<file path="config.mk">
export PLATFORM = ihp-sg13g2
export DESIGN_NAME = id_ex_alu_issue
export DESIGN_NICKNAME = d
export VERILOG_FILES = /design/src/rtl/mips_pkg.sv /design/src/rtl/alu_decode.sv /design/src/rtl/id_ex_alu_issue.sv
export SDC_FILE = /design/constraint.sdc
export NUM_CORES = 1
export LEC_CHECK = 0
export BUFFER_PORTS_ARGS = -buffer_cell sg13g2_buf_2
export CAP_MARGIN = 20
export CORE_AREA = 22 22 189 192
export DETAILED_ROUTE_END_ITERATION = 10
export DIE_AREA = 0 0 211 214
export PLACE_DENSITY = 0.88
export REMOVE_ABC_BUFFERS = 1
export SYNTH_ARGS = -nofsm -noshare
export SYNTH_HDL_FRONTEND = slang
export SYNTH_HIERARCHICAL = 1
export SYNTH_SLANG_ARGS = --single-unit
</file>
<file path="constraint.sdc">
create_clock -name clk -period 1.85 [get_ports clk]
set_clock_uncertainty 0.1 [all_clocks]
set_input_delay 0.37 -clock clk [delete_from_list [all_inputs] [get_ports clk]]
set_output_delay 0.37 -clock clk [all_outputs]
set_load 0.03 [all_outputs]
</file>
<file path="src/rtl/mips_pkg.sv">
// Shared encodings for the ID/EX issue stage: ALU slice control codes, MIPS opcode/funct
// constants and the latched EX control bundle.
package mips_pkg;

    localparam logic [3:0] ALU_AND  = 4'd0;
    localparam logic [3:0] ALU_OR   = 4'd1;
    localparam logic [3:0] ALU_ADD  = 4'd2;
    localparam logic [3:0] ALU_XOR  = 4'd3;
    localparam logic [3:0] ALU_SUB  = 4'd10;
    localparam logic [3:0] ALU_SLT  = 4'd11;
    localparam logic [3:0] ALU_SLTU = 4'd12;

    localparam logic [5:0] OP_RTYPE = 6'h00;
    localparam logic [5:0] OP_BEQ   = 6'h04;
    localparam logic [5:0] OP_ADDI  = 6'h08;
    localparam logic [5:0] OP_ADDIU = 6'h09;
    localparam logic [5:0] OP_SLTI  = 6'h0A;
    localparam logic [5:0] OP_SLTIU = 6'h0B;
    localparam logic [5:0] OP_ANDI  = 6'h0C;
    localparam logic [5:0] OP_ORI   = 6'h0D;
    localparam logic [5:0] OP_XORI  = 6'h0E;
    localparam logic [5:0] OP_LW    = 6'h23;
    localparam logic [5:0] OP_SW    = 6'h2B;

    localparam logic [5:0] FN_ADD  = 6'h20;
    localparam logic [5:0] FN_ADDU = 6'h21;
    localparam logic [5:0] FN_SUB  = 6'h22;
    localparam logic [5:0] FN_SUBU = 6'h23;
    localparam logic [5:0] FN_AND  = 6'h24;
    localparam logic [5:0] FN_OR   = 6'h25;
    localparam logic [5:0] FN_XOR  = 6'h26;
    localparam logic [5:0] FN_SLT  = 6'h2A;
    localparam logic [5:0] FN_SLTU = 6'h2B;

    typedef struct packed {
        logic       regwr;
        logic       memrd;
        logic       memwr;
        logic       branch;
        logic       ovf_en;
        logic       illegal;
        logic [3:0] alu_ctrl;
    } ex_ctrl_t;

    localparam ex_ctrl_t EX_CTRL_NOP = '0;

    // Instructions whose rt field is a source operand rather than a destination.
    function automatic logic reads_rt_op(input logic [5:0] opcode);
        return (opcode == OP_RTYPE) || (opcode == OP_SW) || (opcode == OP_BEQ);
    endfunction

endpackage

</file>
<file path="src/rtl/alu_decode.sv">
// Combinational ID decode: opcode/funct to EX control bundle, immediate handling and
// operand-routing hints.
module alu_decode
    import mips_pkg::*;
(
    input  logic [5:0] opcode,
    input  logic [5:0] funct,
    output ex_ctrl_t   ctrl,
    output logic       imm_zext,
    output logic       use_imm,
    output logic       dst_rt,
    output logic       reads_rt
);

    always_comb begin
        ctrl     = EX_CTRL_NOP;
        imm_zext = 1'b0;
        use_imm  = 1'b0;
        dst_rt   = 1'b1;
        reads_rt = reads_rt_op(opcode);
        case (opcode)
            OP_RTYPE: begin
                dst_rt     = 1'b0;
                ctrl.regwr = 1'b1;
                case (funct)
                    FN_ADD: begin
                        ctrl.alu_ctrl = ALU_ADD;
                        ctrl.ovf_en   = 1'b1;
                    end
                    FN_ADDU: ctrl.alu_ctrl = ALU_ADD;
                    FN_SUB: begin
                        ctrl.alu_ctrl = ALU_SUB;
                        ctrl.ovf_en   = 1'b1;
                    end
                    FN_SUBU: ctrl.alu_ctrl = ALU_SUB;
                    FN_AND:  ctrl.alu_ctrl = ALU_AND;
                    FN_OR:   ctrl.alu_ctrl = ALU_OR;
                    FN_XOR:  ctrl.alu_ctrl = ALU_XOR;
                    FN_SLT:  ctrl.alu_ctrl = ALU_SLT;
                    FN_SLTU: ctrl.alu_ctrl = ALU_SLTU;
                    default: begin
                        ctrl.regwr   = 1'b0;
                        ctrl.illegal = 1'b1;
                    end
                endcase
            end
            OP_ADDI: begin
                ctrl.regwr    = 1'b1;
                ctrl.ovf_en   = 1'b1;
                ctrl.alu_ctrl = ALU_ADD;
                use_imm       = 1'b1;
            end
            OP_ADDIU: begin
                ctrl.regwr    = 1'b1;
                ctrl.alu_ctrl = ALU_ADD;
                use_imm       = 1'b1;
            end
            OP_SLTI: begin
                ctrl.regwr    = 1'b1;
                ctrl.alu_ctrl = ALU_SLT;
                use_imm       = 1'b1;
            end
            OP_SLTIU: begin
                ctrl.regwr    = 1'b1;
                ctrl.alu_ctrl = ALU_SLTU;
                use_imm       = 1'b1;
            end
            OP_ANDI: begin
                ctrl.regwr    = 1'b1;
                ctrl.alu_ctrl = ALU_AND;
                use_imm       = 1'b1;
                imm_zext      = 1'b1;
            end
            OP_ORI: begin
                ctrl.regwr    = 1'b1;
                ctrl.alu_ctrl = ALU_OR;
                use_imm       = 1'b1;
                imm_zext      = 1'b1;
            end
            OP_XORI: begin
                ctrl.regwr    = 1'b1;
                ctrl.alu_ctrl = ALU_XOR;
                use_imm       = 1'b1;
                imm_zext      = 1'b1;
            end
            OP_LW: begin
                ctrl.regwr    = 1'b1;
                ctrl.memrd    = 1'b1;
                ctrl.alu_ctrl = ALU_ADD;
                use_imm       = 1'b1;
            end
            OP_SW: begin
                ctrl.memwr    = 1'b1;
                ctrl.alu_ctrl = ALU_ADD;
                use_imm       = 1'b1;
            end
            OP_BEQ: begin
                ctrl.branch   = 1'b1;
                ctrl.alu_ctrl = ALU_SUB;
            end
            default: ctrl.illegal = 1'b1;
        endcase
    end

endmodule

</file>
<file path="src/rtl/id_ex_alu_issue.sv">
// ID/EX pipeline register feeding the ripple ALU: decode, operand latch, EX/MEM and MEM/WB
// forwarding, and load-use bubble insertion.
module id_ex_alu_issue
    import mips_pkg::*;
#(
    parameter int unsigned WIDTH = 32,
    parameter int unsigned RA_W  = 5
) (
    input  logic             clk,
    input  logic             rst_n,
    input  logic             id_valid,
    input  logic [5:0]       id_opcode,
    input  logic [5:0]       id_funct,
    input  logic [RA_W-1:0]  id_rs,
    input  logic [RA_W-1:0]  id_rt,
    input  logic [RA_W-1:0]  id_rd,
    input  logic [WIDTH-1:0] id_rs_data,
    input  logic [WIDTH-1:0] id_rt_data,
    input  logic [15:0]      id_imm,
    input  logic             stall,
    input  logic             flush,
    input  logic             exm_wr,
    input  logic [RA_W-1:0]  exm_rd,
    input  logic [WIDTH-1:0] exm_data,
    input  logic             mwb_wr,
    input  logic [RA_W-1:0]  mwb_rd,
    input  logic [WIDTH-1:0] mwb_data,
    output logic             hz_stall,
    output logic             ex_valid,
    output logic [3:0]       alu_ctrl,
    output logic             alu_cin,
    output logic [WIDTH-1:0] alu_a,
    output logic [WIDTH-1:0] alu_b,
    output logic [RA_W-1:0]  ex_dst,
    output logic             ex_regwr,
    output logic             ex_memrd,
    output logic             ex_memwr,
    output logic             ex_branch,
    output logic             ex_ovf_en,
    output logic [WIDTH-1:0] ex_store,
    output logic             ex_illegal
);

    ex_ctrl_t         id_ctrl;
    logic             id_imm_zext;
    logic             id_use_imm;
    logic             id_dst_rt;
    logic             id_reads_rt;
    logic [WIDTH-1:0] id_imm_ext;

    alu_decode u_alu_decode (
        .opcode   (id_opcode),
        .funct    (id_funct),
        .ctrl     (id_ctrl),
        .imm_zext (id_imm_zext),
        .use_imm  (id_use_imm),
        .dst_rt   (id_dst_rt),
        .reads_rt (id_reads_rt)
    );

    assign id_imm_ext = {{(WIDTH-16){id_imm[15] & ~id_imm_zext}}, id_imm};

    logic             valid_q;
    ex_ctrl_t         ctrl_q;
    logic [RA_W-1:0]  rs_q;
    logic [RA_W-1:0]  rt_q;
    logic [RA_W-1:0]  dst_q;
    logic [WIDTH-1:0] rs_data_q;
    logic [WIDTH-1:0] rt_data_q;
    logic [WIDTH-1:0] imm_q;
    logic             use_imm_q;

    // Load-use: the load in EX cannot deliver its data before the consumer in ID reaches EX.
    logic rs_conflict;
    logic rt_conflict;

    assign rs_conflict = (dst_q == id_rs);
    assign rt_conflict = id_reads_rt && (dst_q == id_rt);
    assign hz_stall    = !flush && valid_q && ctrl_q.memrd && (dst_q != '0) && id_valid
                         && (rs_conflict || rt_conflict);

    always_ff @(posedge clk or negedge rst_n) begin
        if (!rst_n) begin
            valid_q   <= 1'b0;
            ctrl_q    <= EX_CTRL_NOP;
            rs_q      <= '0;
            rt_q      <= '0;
            dst_q     <= '0;
            rs_data_q <= '0;
            rt_data_q <= '0;
            imm_q     <= '0;
            use_imm_q <= 1'b0;
        end else if (flush) begin
            valid_q <= 1'b0;
            ctrl_q  <= EX_CTRL_NOP;
        end else if (!stall) begin
            if (hz_stall) begin
                valid_q <= 1'b0;
                ctrl_q  <= EX_CTRL_NOP;
            end else begin
                valid_q   <= id_valid;
                ctrl_q    <= id_valid ? id_ctrl : EX_CTRL_NOP;
                rs_q      <= id_rs;
                rt_q      <= id_rt;
                dst_q     <= id_dst_rt ? id_rt : id_rd;
                rs_data_q <= id_rs_data;
                rt_data_q <= id_rt_data;
                imm_q     <= id_imm_ext;
                use_imm_q <= id_use_imm;
            end
        end
    end

    // EX/MEM is the younger producer, so it is tested first; r0 is hard-wired and never forwarded.
    logic [WIDTH-1:0] fwd_a;
    logic [WIDTH-1:0] fwd_b;

    always_comb begin
        fwd_a = rs_data_q;
        if (exm_wr && (exm_rd != '0) && (exm_rd == rs_q)) begin
            fwd_a = exm_data;
        end else if (mwb_wr && (mwb_rd != '0) && (mwb_rd == rs_q)) begin
            fwd_a = mwb_data;
        end
    end

    always_comb begin
        fwd_b = rt_data_q;
        if (exm_wr && (exm_rd != '0) && (exm_rd == rt_q)) begin
            fwd_b = exm_data;
        end else if (mwb_wr && (mwb_rd != '0) && (mwb_rd == rt_q)) begin
            fwd_b = mwb_data;
        end
    end

    assign ex_valid   = valid_q;
    assign alu_ctrl   = ctrl_q.alu_ctrl;
    assign alu_cin    = ctrl_q.alu_ctrl[3];
    assign alu_a      = fwd_a;
    assign alu_b      = use_imm_q ? imm_q : fwd_b;
    assign ex_store   = fwd_b;
    assign ex_dst     = dst_q;
    assign ex_regwr   = ctrl_q.regwr;
    assign ex_memrd   = ctrl_q.memrd;
    assign ex_memwr   = ctrl_q.memwr;
    assign ex_branch  = ctrl_q.branch;
    assign ex_ovf_en  = ctrl_q.ovf_en;
    assign ex_illegal = ctrl_q.illegal;

endmodule

</file>
==> results_dict.tcl, run 1 <==
set metrics [dict create \
    cp.arrival_ns 1.73 \
    synthSimpleGateAreaFrac_pct 7.853 \
    cts.reportedPaths.clkPinSlew_ns 0.03 \
    syn_inst 740 \
    cts_tree "built" \
    grt_start_max_net_pins 17 \
    yosys-mux-area-fraction_pct 24.71 \
    vdd_drop_max_v 0.009491 \
    synth_area_mm2 0.01264 \
    finalSetupViolCount 96 \
    cts_buffers 17 \
    hold_path_class "input port to register" \
    timing_worst_setup_path_type "register to primary output" \
    core_region_area_mm2 0.02770 \
    final_common_cell "buf_2" \
    dpl_cell_area_mm2 0.01675 \
    synth_cell_types 31 \
    path_cells "buf_8 -> xor2_1 -> nor4_2 -> and2_2 -> buf_8 -> buf_16 -> a221oi_1 -> o21ai_1 -> buf_2" \
    antenna_found_initial 0 \
    synth_xor_area_share_pct 3.216 \
    rsz0062_at_grt "true" \
    synth_seq_cells 108 \
    layout_common_cells "buf_2 (261), mux2_1 (170), dfrbpq_1 (106)" \
    viasPerCell 6.565 \
    clk_path_buf_depth 2 \
    place.gp.congestion 0.6346 \
    n_fill_cell 1182 \
    vias 7747 \
    relSlewSlack_pct 87.15 \
    holdBufCountCts 0 \
    grt_pass1_wl_um 57300 \
    period_share_pct 119.2 \
    startpoint "rt_q[3]" \
    nets 1366 \
    path_common_cell "buf_8" \
    grt_overflow_total 0 \
    power_leakage_nw 752.9 \
    num_tap_cells 0 \
    critPathLaunchType "register" \
    io-pin-count 302 \
    drv_fanout 1 \
    drv_slew 0 \
    hpwl_um 32410 \
    max_freq_mhz 453.6 \
    fin_hold_ws_ns 0.1595 \
    diodes 0 \
    drtPass1Iterations 5 \
    cp_slowest_cell "nor4_2" \
    cts.sinks 108 \
    reg2reg_from "ex_dst[3]" \
    place_inst 1129 \
    num_rows 44 \
    synth_comb_area_leader "multiplexers" \
    initial_core_util_pct 45.62 \
    fin_area_mm2 0.01906 \
    clock_latency_ns 0.30 \
    dieArea_mm2 0.04515 \
    fp.dieH_um 214 \
    synth-compound-area-share_pct 15.11 \
    failed_checks "fanout limit, setup timing" \
    finalNonFillerCells 1180 \
    fin_crit_ns 2.204 \
    drt_iter0_markers 660 \
    drive_gt1_share_pct 39.49 \
    status "finished with violations" \
    cellPowerDensity_mw_per_mm2 426.8 \
    root_buffer "buf_8" \
    endpoint_kind "primary output" \
    grt_pass1_vias 7377 \
    routed_wl_um 43620 \
    post_drt_wl_per_cell_um 36.97 \
    ant_nets 0 \
    maxCapViolCount 0 \
    syn_avg_cell_area_um2 17.08 \
    cp.required_ns 1.38 \
    area_delta_synth_final_pct 50.82 \
    tightest_slew_ns 0.3222 \
    cp_max_fo 8 \
    io_buffers 301 \
    cpPeakStageDelay_ns 0.22 \
    drc_errors 0 \
    htree_num_levels 4 \
    finalWorstSetupSlack_ns -0.3544 \
    hold_viol_final 0 \
    track_usage_pct 11.50 \
    die_w_um 211 \
    worstHoldStart "id_rs_data[8]" \
    yosys_warnings 4 \
    synth_seq_area_share_pct 41.86 \
]
==> synthesized netlist by cell type, drive strengths merged <==
library cell / n / area, µm²
dfrbpq: 108 / 5291
or2: 6 / 56.25
and3: 3 / 38.10
xnor2: 6 / 87.09
nand4: 3 / 32.66
a221oi: 31 / 450.0
a21o: 6 / 76.20
a21oi: 61 / 553.4
xor2: 22 / 319.3
and2: 6 / 54.43
nor2: 12 / 87.09
buf: 60 / 518.9
nand2: 46 / 337.5
nor3: 7 / 63.50
nor2b: 9 / 88.91
mux2: 172 / 3123
and4: 1 / 14.52
o21ai: 76 / 689.5
nor4: 14 / 174.2
nand2b: 5 / 45.36
a22oi: 13 / 141.0
inv: 73 / 397.4
==> cell type report <==
cell class	count	area, µm²	area share, %
multi-input combinational	499	6681	35.05
sequential	108	5294	27.77
timing repair buffer	479	5919	31.05
clock buffer	17	749.3	3.931
inverter	73	397.4	2.085
clock inverter	4	21.77	0.1142
==> kinds of logic after synthesis <==
kind of cell	count (synthesis)
AO/OA/AOI/OAI	187
multiplexers	172
buffers and inverters	133
AND/OR/NAND/NOR	112
flip-flops	108
XOR/XNOR	28
==> flip-flops by register name (all words and copies together), names as in the netlist, 4 cells and up <==
signal,count
alu_ctrl,4
ex_dst,5
rt_data_q,32
rs_q,5
rs_data_q,32
imm_q,17
rt_q,5
==> repair_timing <==
| action | in CTS | in global routing |
|---|---|---|
| resized for setup | 107 | 86 |
| pin swaps | 62 | 38 |
| setup buffers | 18 | 15 |
| setup endpoints to repair | 96 | 97 |
==> report_power, final <==
part           total (mW)  internal (mW)  switching (mW)
registers            3.64           3.49           0.144
logic                2.51           1.22            1.29
clock network        1.98           1.30           0.682
total                8.14           6.02            2.12
==> critical path, delay by kind of cell (launching register included) <==
| family | cells | cell delay, ns |
|---|---|---|
| buffers and inverters | 4 | 0.43 |
| AO/OA/AOI/OAI | 2 | 0.30 |
| flip-flops | 1 | 0.19 |
| AND/OR/NAND/NOR | 2 | 0.40 |
| XOR/XNOR | 1 | 0.11 |
==> metrics by stage <==
| stage | power, mW | setup slack (ns) | util [%] | setup TNS [ns] |
|---|---|---|---|---|
| floorplan | 4.867 | -3.600 | - | -503.92 |
| global placement | 5.632 | -0.2227 | 60.45 | -16.97 |
| detailed placement | 5.696 | -0.2491 | 60.45 | -21.40 |
| CTS | 7.893 | -0.2440 | 66.37 | -18.61 |
| global route | 8.391 | -0.4564 | 68.81 | -31.67 |
| finish | 8.136 | -0.3544 | 68.81 | -21.44 |
==> path summary, 6_finish.rpt <==
path | cells past startpoint | slack (ns) | end
setup / recovery | 9 | -0.35 | alu_b[24]
hold / removal | 2 | 0.16 | rs_data_q[8]
setup reg to reg | 7 | 0.28 | rs_data_q[16]
hold reg to reg | 2 | 0.18 | ex_ovf_en
max in group asynchronous | 3 | 0.95 | rs_data_q[0]
min in group asynchronous | 2 | 0.32 | rs_data_q[17]
==> per-layer routing <==
metal	track usage [%]	routed length (µm)	vias up
Metal1	-	-	3587
Metal2	29.03	22210	3702
Metal3	18.02	18370	454
Metal4	0.2896	2994	4
Metal5	0	41	-
(Power assumes the default switching activity.)
==> inputs of run 2 (changes only) <==
--- a/config.mk
+++ b/config.mk
@@ -12,6 +12,7 @@
 export DIE_AREA = 0 0 211 214
 export PLACE_DENSITY = 0.88
 export REMOVE_ABC_BUFFERS = 1
+export SLEW_MARGIN = 20
 export SYNTH_ARGS = -nofsm -noshare
 export SYNTH_HDL_FRONTEND = slang
 export SYNTH_HIERARCHICAL = 1
==> constraint.sdc (replaced) <==
create_clock -name clk -period 1.9 [get_ports clk]
set_clock_uncertainty 0.1 [all_clocks]
set_input_delay 0.38 -clock clk [delete_from_list [all_inputs] [get_ports clk]]
set_output_delay 0.38 -clock clk [all_outputs]
set_load 0.03 [all_outputs]
==> results_dict.tcl, run 2 (synthesis gave the netlist of run 1 again) <==
set metrics [dict create \
    viasPerCell 6.327 \
    ant_nets 0 \
    vias 7434 \
    drtPass1Iterations 4 \
    cts_tree "built" \
    num_tap_cells 0 \
    endpoint_kind "primary output" \
    maxCapViolCount 0 \
    antenna_found_initial 0 \
    tns_ns -15.47 \
    drv_slew 0 \
    core_region_area_mm2 0.02770 \
    num_rows 44 \
    path_cells "buf_16 -> buf_16 -> nor4_2 -> a221oi_1 -> and2_2 -> buf_8 -> buf_16 -> a221oi_1 -> o21ai_1 -> buf_2" \
    wl_metal4_um 2626 \
    drive_gt1_share_pct 37.79 \
    worstPathBufferInverterCount 5 \
    cts.sinks 108 \
    failed_checks "fanout limit, setup timing" \
    final_common_cell "buf_2" \
    place.gp.congestion 0.6352 \
    relSlewSlack_pct 86.23 \
    grt_pass1_vias 7359 \
    cp_max_fo 8 \
    drc_errors 0 \
    grt_start_max_net_pins 17 \
    drv_fanout 1 \
    finalSetupViolCount 96 \
    io_buffers 301 \
    cts_buffers 17 \
    vdd_drop_max_v 0.01013 \
    power_leakage_nw 760.7 \
    cts.reportedPaths.clkPinSlew_ns 0.03 \
    routed_wl_um 40650 \
    initial_core_util_pct 45.62 \
    metal2_length_um 20130 \
    diodes 0 \
    drt_iter0_markers 590 \
    fp.dieH_um 214 \
    track_usage_pct 11.39 \
    path_common_cell "buf_16" \
    clock_latency_ns 0.30 \
    period_share_pct 112.3 \
    nets 1361 \
    critPathLaunchType "input port" \
    root_buffer "buf_8" \
    status "finished with violations" \
    grt_pass1_wl_um 56800 \
    cp.required_ns 1.42 \
    clk_path_buf_depth 2 \
    cp_slowest_cell "a221oi_1" \
    finalWorstSetupSlack_ns -0.2340 \
    io-pin-count 302 \
    hpwl_um 31880 \
    grt_overflow_total 0 \
    hold_path_class "input port to register" \
    area_delta_synth_final_pct 48.82 \
    die_w_um 211 \
    cp.arrival_ns 1.65 \
    dieArea_mm2 0.04515 \
    fin_crit_ns 2.134 \
    post_drt_wl_per_cell_um 34.59 \
    cellPowerDensity_mw_per_mm2 415.5 \
    tightest_slew_ns 0.3453 \
    hold_viol_final 0 \
    max_freq_mhz 468.6 \
    crit_family "compound AO/OA/AOI/OAI gates" \
    total_power_mw 7.815 \
    wl_metal3_um 17850 \
    timing_worst_setup_path_type "input port to primary output" \
    rsz0062_at_grt "true" \
    reg_top3 "rs_data_q x32, rt_data_q x32, imm_q x17" \
    cpPeakStageDelay_ns 0.24 \
    htree_num_levels 4 \
    layout_common_cells "buf_2 (269), mux2_1 (169), dfrbpq_1 (100)" \
]
-- run 2: cell types whose count changed in the layout (fill, tap and decap cells not counted), moves of 2 or more --
cell | before | now
buf_8 | 64 | 58
buf_1 | 85 | 97
dfrbpq_1 | 106 | 100
a21oi_2 | 35 | 25
dfrbpq_2 | 2 | 8
buf_2 | 261 | 269
buf_16 | 30 | 32
buf_4 | 56 | 35
a21oi_1 | 26 | 36
-- run 2: worst reg2reg max path, stage by stage, from the launching register on --
cell and delay, ns:
dfrbpq_1 0.22, xor2_1 0.12, nor4_1 0.17, a22oi_1 0.13, o21ai_1 0.18, buf_2 0.19
buf_1 0.19, mux2_1 0.20
-- run 2: power breakdown --
| group | internal, mW | total, mW | switching, mW |
|---|---|---|---|
| combinational | 1.14 | 2.35 | 1.21 |
| clock | 1.27 | 1.93 | 0.663 |
| sequential | 3.41 | 3.54 | 0.129 |
| total | 5.81 | 7.81 | 2.00 |
-- run 2: timing repair --
| item | 4_1_cts | 5_1_grt |
|---|---|---|
| hold buffers | 0 | 0 |
| gates resized for setup | 137 | 28 |
| pin swaps | 58 | 24 |
| setup buffers | 15 | 15 |
| setup endpoints to repair | 96 | 96 |
-- run 2: metrics by stage --
stage / util [%] / worst slack, ns / instances / hold WS, ns / cell area, µm²
floorplan: - / -3.560 / 680 / 0.1999 / 12120
detailed placement: 59.82 / -0.2255 / 1126 / 0.1798 / 16570
CTS: 66.47 / -0.1792 / 1162 / 0.1501 / 18410
finish: 67.90 / -0.2340 / 1175 / 0.1689 / 18810
global route: 67.90 / -0.3295 / 1175 / 0.1427 / 18810
global placement: 59.82 / -0.1593 / 1126 / 0.1712 / 16570
-- run 2: worst paths after layout --
check	start	end	slack, ns	cells after the start
worst max-delay path	mwb_rd[4]	alu_b[22]	-0.23	10
worst min-delay path	id_rs_data[9]	rs_data_q[9]	0.17	2
worst max register to register	ex_dst[3]	rs_data_q[23]	0.27	7
worst min register to register	alu_ctrl[1]	alu_ctrl[1]	0.18	2
max in group asynchronous	rst_n	rt_data_q[0]	0.95	3
min in group asynchronous	rst_n	ex_dst[2]	0.37	2
-- run 2: final cells by class --
class | count | area [µm²]
fill | 1192 | 8892
multi-input combinational | 499 | 6613
timing repair buffer | 474 | 5723
sequential | 108 | 5305
clock buffer | 17 | 749.3
inverter | 73 | 397.4
clock inverter | 4 | 21.77
-- run 2: metal layers --
layer / part of all wire [%] / track usage (%) / vias to the layer above
Metal5: 0.12 / 0 / -
Metal4: 6.5 / 0.7688 / 7
Metal3: 44 / 17.96 / 364
Metal1: - / - / 3576
Metal2: 50 / 28.14 / 3487
==> inputs of run 3 (changes only) <==
--- a/config.mk
+++ b/config.mk
@@ -5,11 +5,12 @@
 export SDC_FILE = /design/constraint.sdc
 export NUM_CORES = 1
 export LEC_CHECK = 0
-export BUFFER_PORTS_ARGS = -buffer_cell sg13g2_buf_2
+export BUFFER_PORTS_ARGS = -buffer_cell sg13g2_buf_4
 export CAP_MARGIN = 20
-export CORE_AREA = 22 22 189 192
+export CORE_AREA = 18 18 185 188
 export DETAILED_ROUTE_END_ITERATION = 10
-export DIE_AREA = 0 0 211 214
+export DIE_AREA = 0 0 203 206
+export MAX_ROUTING_LAYER = Metal4
 export PLACE_DENSITY = 0.88
 export REMOVE_ABC_BUFFERS = 1
 export SLEW_MARGIN = 20
==> results_dict.tcl, run 3 (synthesis gave the netlist of run 1 again) <==
set metrics [dict create \
    dpl_cell_area_mm2 0.01828 \
    die_w_um 203 \
    reg_top3 "rs_data_q x32, rt_data_q x32, imm_q x17" \
    finalSetupViolCount 96 \
    place.gp.congestion 0.7573 \
    p_switching_mw 1.954 \
    power.internal_mw 5.965 \
    hpwl_um 31380 \
    clock_latency_ns 0.30 \
    cts_buffers 17 \
    cts.reportedPaths.clkPinSlew_ns 0.03 \
    grt_pass1_wl_um 56470 \
    io_buffers 301 \
    layout_common_cells "buf_4 (295), mux2_1 (171), dfrbpq_1 (99)" \
    fin_hold_ws_ns 0.1625 \
    failed_checks "fanout limit, setup timing" \
    power_leakage_nw 713.1 \
    endpoint_kind "primary output" \
    holdBufCountCts 0 \
    timing_worst_setup_path_type "register to primary output" \
    grt_start_max_net_pins 17 \
    crit_end "alu_b[13]" \
    drtPass1Iterations 4 \
    tns_ns -13.80 \
    cellPowerDensity_mw_per_mm2 397.1 \
    cp_max_fo 7 \
    routed_wl_um 38370 \
    period_share_pct 110.6 \
    power_frac_clock_pct 24.3 \
    switching_share_pct 24.67 \
    io-pin-count 302 \
    ant_nets 0 \
    core_region_area_mm2 0.02770 \
    drc_errors 0 \
    final_common_cell "buf_4" \
    drv_fanout 1 \
    viasPerCell 6.083 \
    fin_area_mm2 0.01994 \
    htree_num_levels 4 \
    cts_tree "built" \
    drv_slew 0 \
    antenna_found_initial 0 \
    num_rows 44 \
    cp.arrival_ns 1.62 \
    cp.required_ns 1.42 \
    rsz0062_at_grt "true" \
    grt_pass1_vias 7431 \
    seqPwrFrac_pct 44.7 \
    clk_path_buf_depth 2 \
    finalNonFillerCells 1176 \
    critPathLaunchType "register" \
    relSlewSlack_pct 89.64 \
    startpoint "rt_q[3]" \
    num_tap_cells 0 \
    diodes 0 \
    rr_worst_depth 8 \
    area_delta_synth_final_pct 57.77 \
    finalWorstSetupSlack_ns -0.2023 \
    tightest_slew_ns 0.2598 \
    vdd_drop_max_v 0.01657 \
    grt_overflow_total 0 \
    fin_crit_ns 2.102 \
    cts.sinks 108 \
    nets 1362 \
    fp.dieH_um 206 \
    dieArea_mm2 0.04182 \
    maxCapViolCount 0 \
    drive_gt1_share_pct 36.90 \
    root_buffer "buf_8" \
    p_comb_share_pct 31.0 \
    hold_viol_final 0 \
    hold_path_class "input port to register" \
    track_usage_pct 16.75 \
    post_drt_wl_per_cell_um 32.63 \
    reg2reg_slack_ns 0.34 \
    r2r-end "rt_data_q[25]" \
    reg2reg_from "ex_dst[2]" \
    place_inst 1125 \
    dpl_worst_slack_ns -0.2889 \
    drt_iter0_markers 376 \
    status "finished with violations" \
    vias 7154 \
    initial_core_util_pct 45.62 \
    max_freq_mhz 475.7 \
]
==> run 3: worst min-delay path by stage <==
stage / from / to / depth (start not counted)
after global placement: alu_ctrl[2] / alu_ctrl[2] / 2
after global routing: id_rt_data[8] / rt_data_q[8] / 2
final: id_valid / ex_memwr / 3
after detailed placement: ex_ovf_en / ex_ovf_en / 2
after floorplan: imm_q[0] / imm_q[0] / 1
after CTS: id_rt_data[8] / rt_data_q[8] / 2
==> run 3: per-stage QoR <==
step,power (mW),util [%]
floorplan,4.739,-
global placement,5.761,65.98
detailed placement,5.818,65.98
CTS,7.821,70.54
global route,8.185,71.98
finish,7.919,71.98
==> run 3: timing repair <==
action,4_1_cts,5_1_grt
setup buffers,16,18
gates cloned,0,0
resized for setup,48,34
pin swaps,54,20
setup endpoints to repair,96,96
==> run 3: metal layers <==
| metal | up-vias | wire length (µm) | GRT usage [%] |
|---|---|---|---|
| Metal4 | 0 | 1513 | 0.3563 |
| Metal3 | 230 | 16980 | 18.94 |
| Metal5 | - | 0 | - |
| Metal1 | 3581 | - | - |
| Metal2 | 3343 | 19880 | 30.25 |
==> run 3: area by class of cell <==
| class | instances | area (µm²) |
|---|---|---|
| Sequential cell | 108 | 5307 |
| Clock inverter | 4 | 21.77 |
| Timing Repair Buffer | 475 | 6936 |
| Clock buffer | 17 | 749.3 |
| Inverter | 73 | 397.4 |
| Multi-Input combinational cell | 499 | 6528 |
| Fill cell | 1151 | 7762 |
==> run 3: critical path, cell delays in order (launching register included) <==
cell and delay [ns]:
dfrbpq_2 0.20, xor2_1 0.13, nor4_2 0.15, buf_2 0.13, and2_2 0.14, buf_8 0.10
buf_8 0.08, a221oi_1 0.10, o21ai_1 0.14, buf_4 0.15
==> run 3: power by group through the flow <==
stage               sequential, mW  clock, mW  combinational [mW]
finish                        3.54       1.92                2.46
global route                  3.56       2.03                2.59
CTS                           3.54       1.94                2.34
detailed placement            3.56          0                2.26
global placement              3.55          0                2.21
floorplan                     3.53          0                1.21
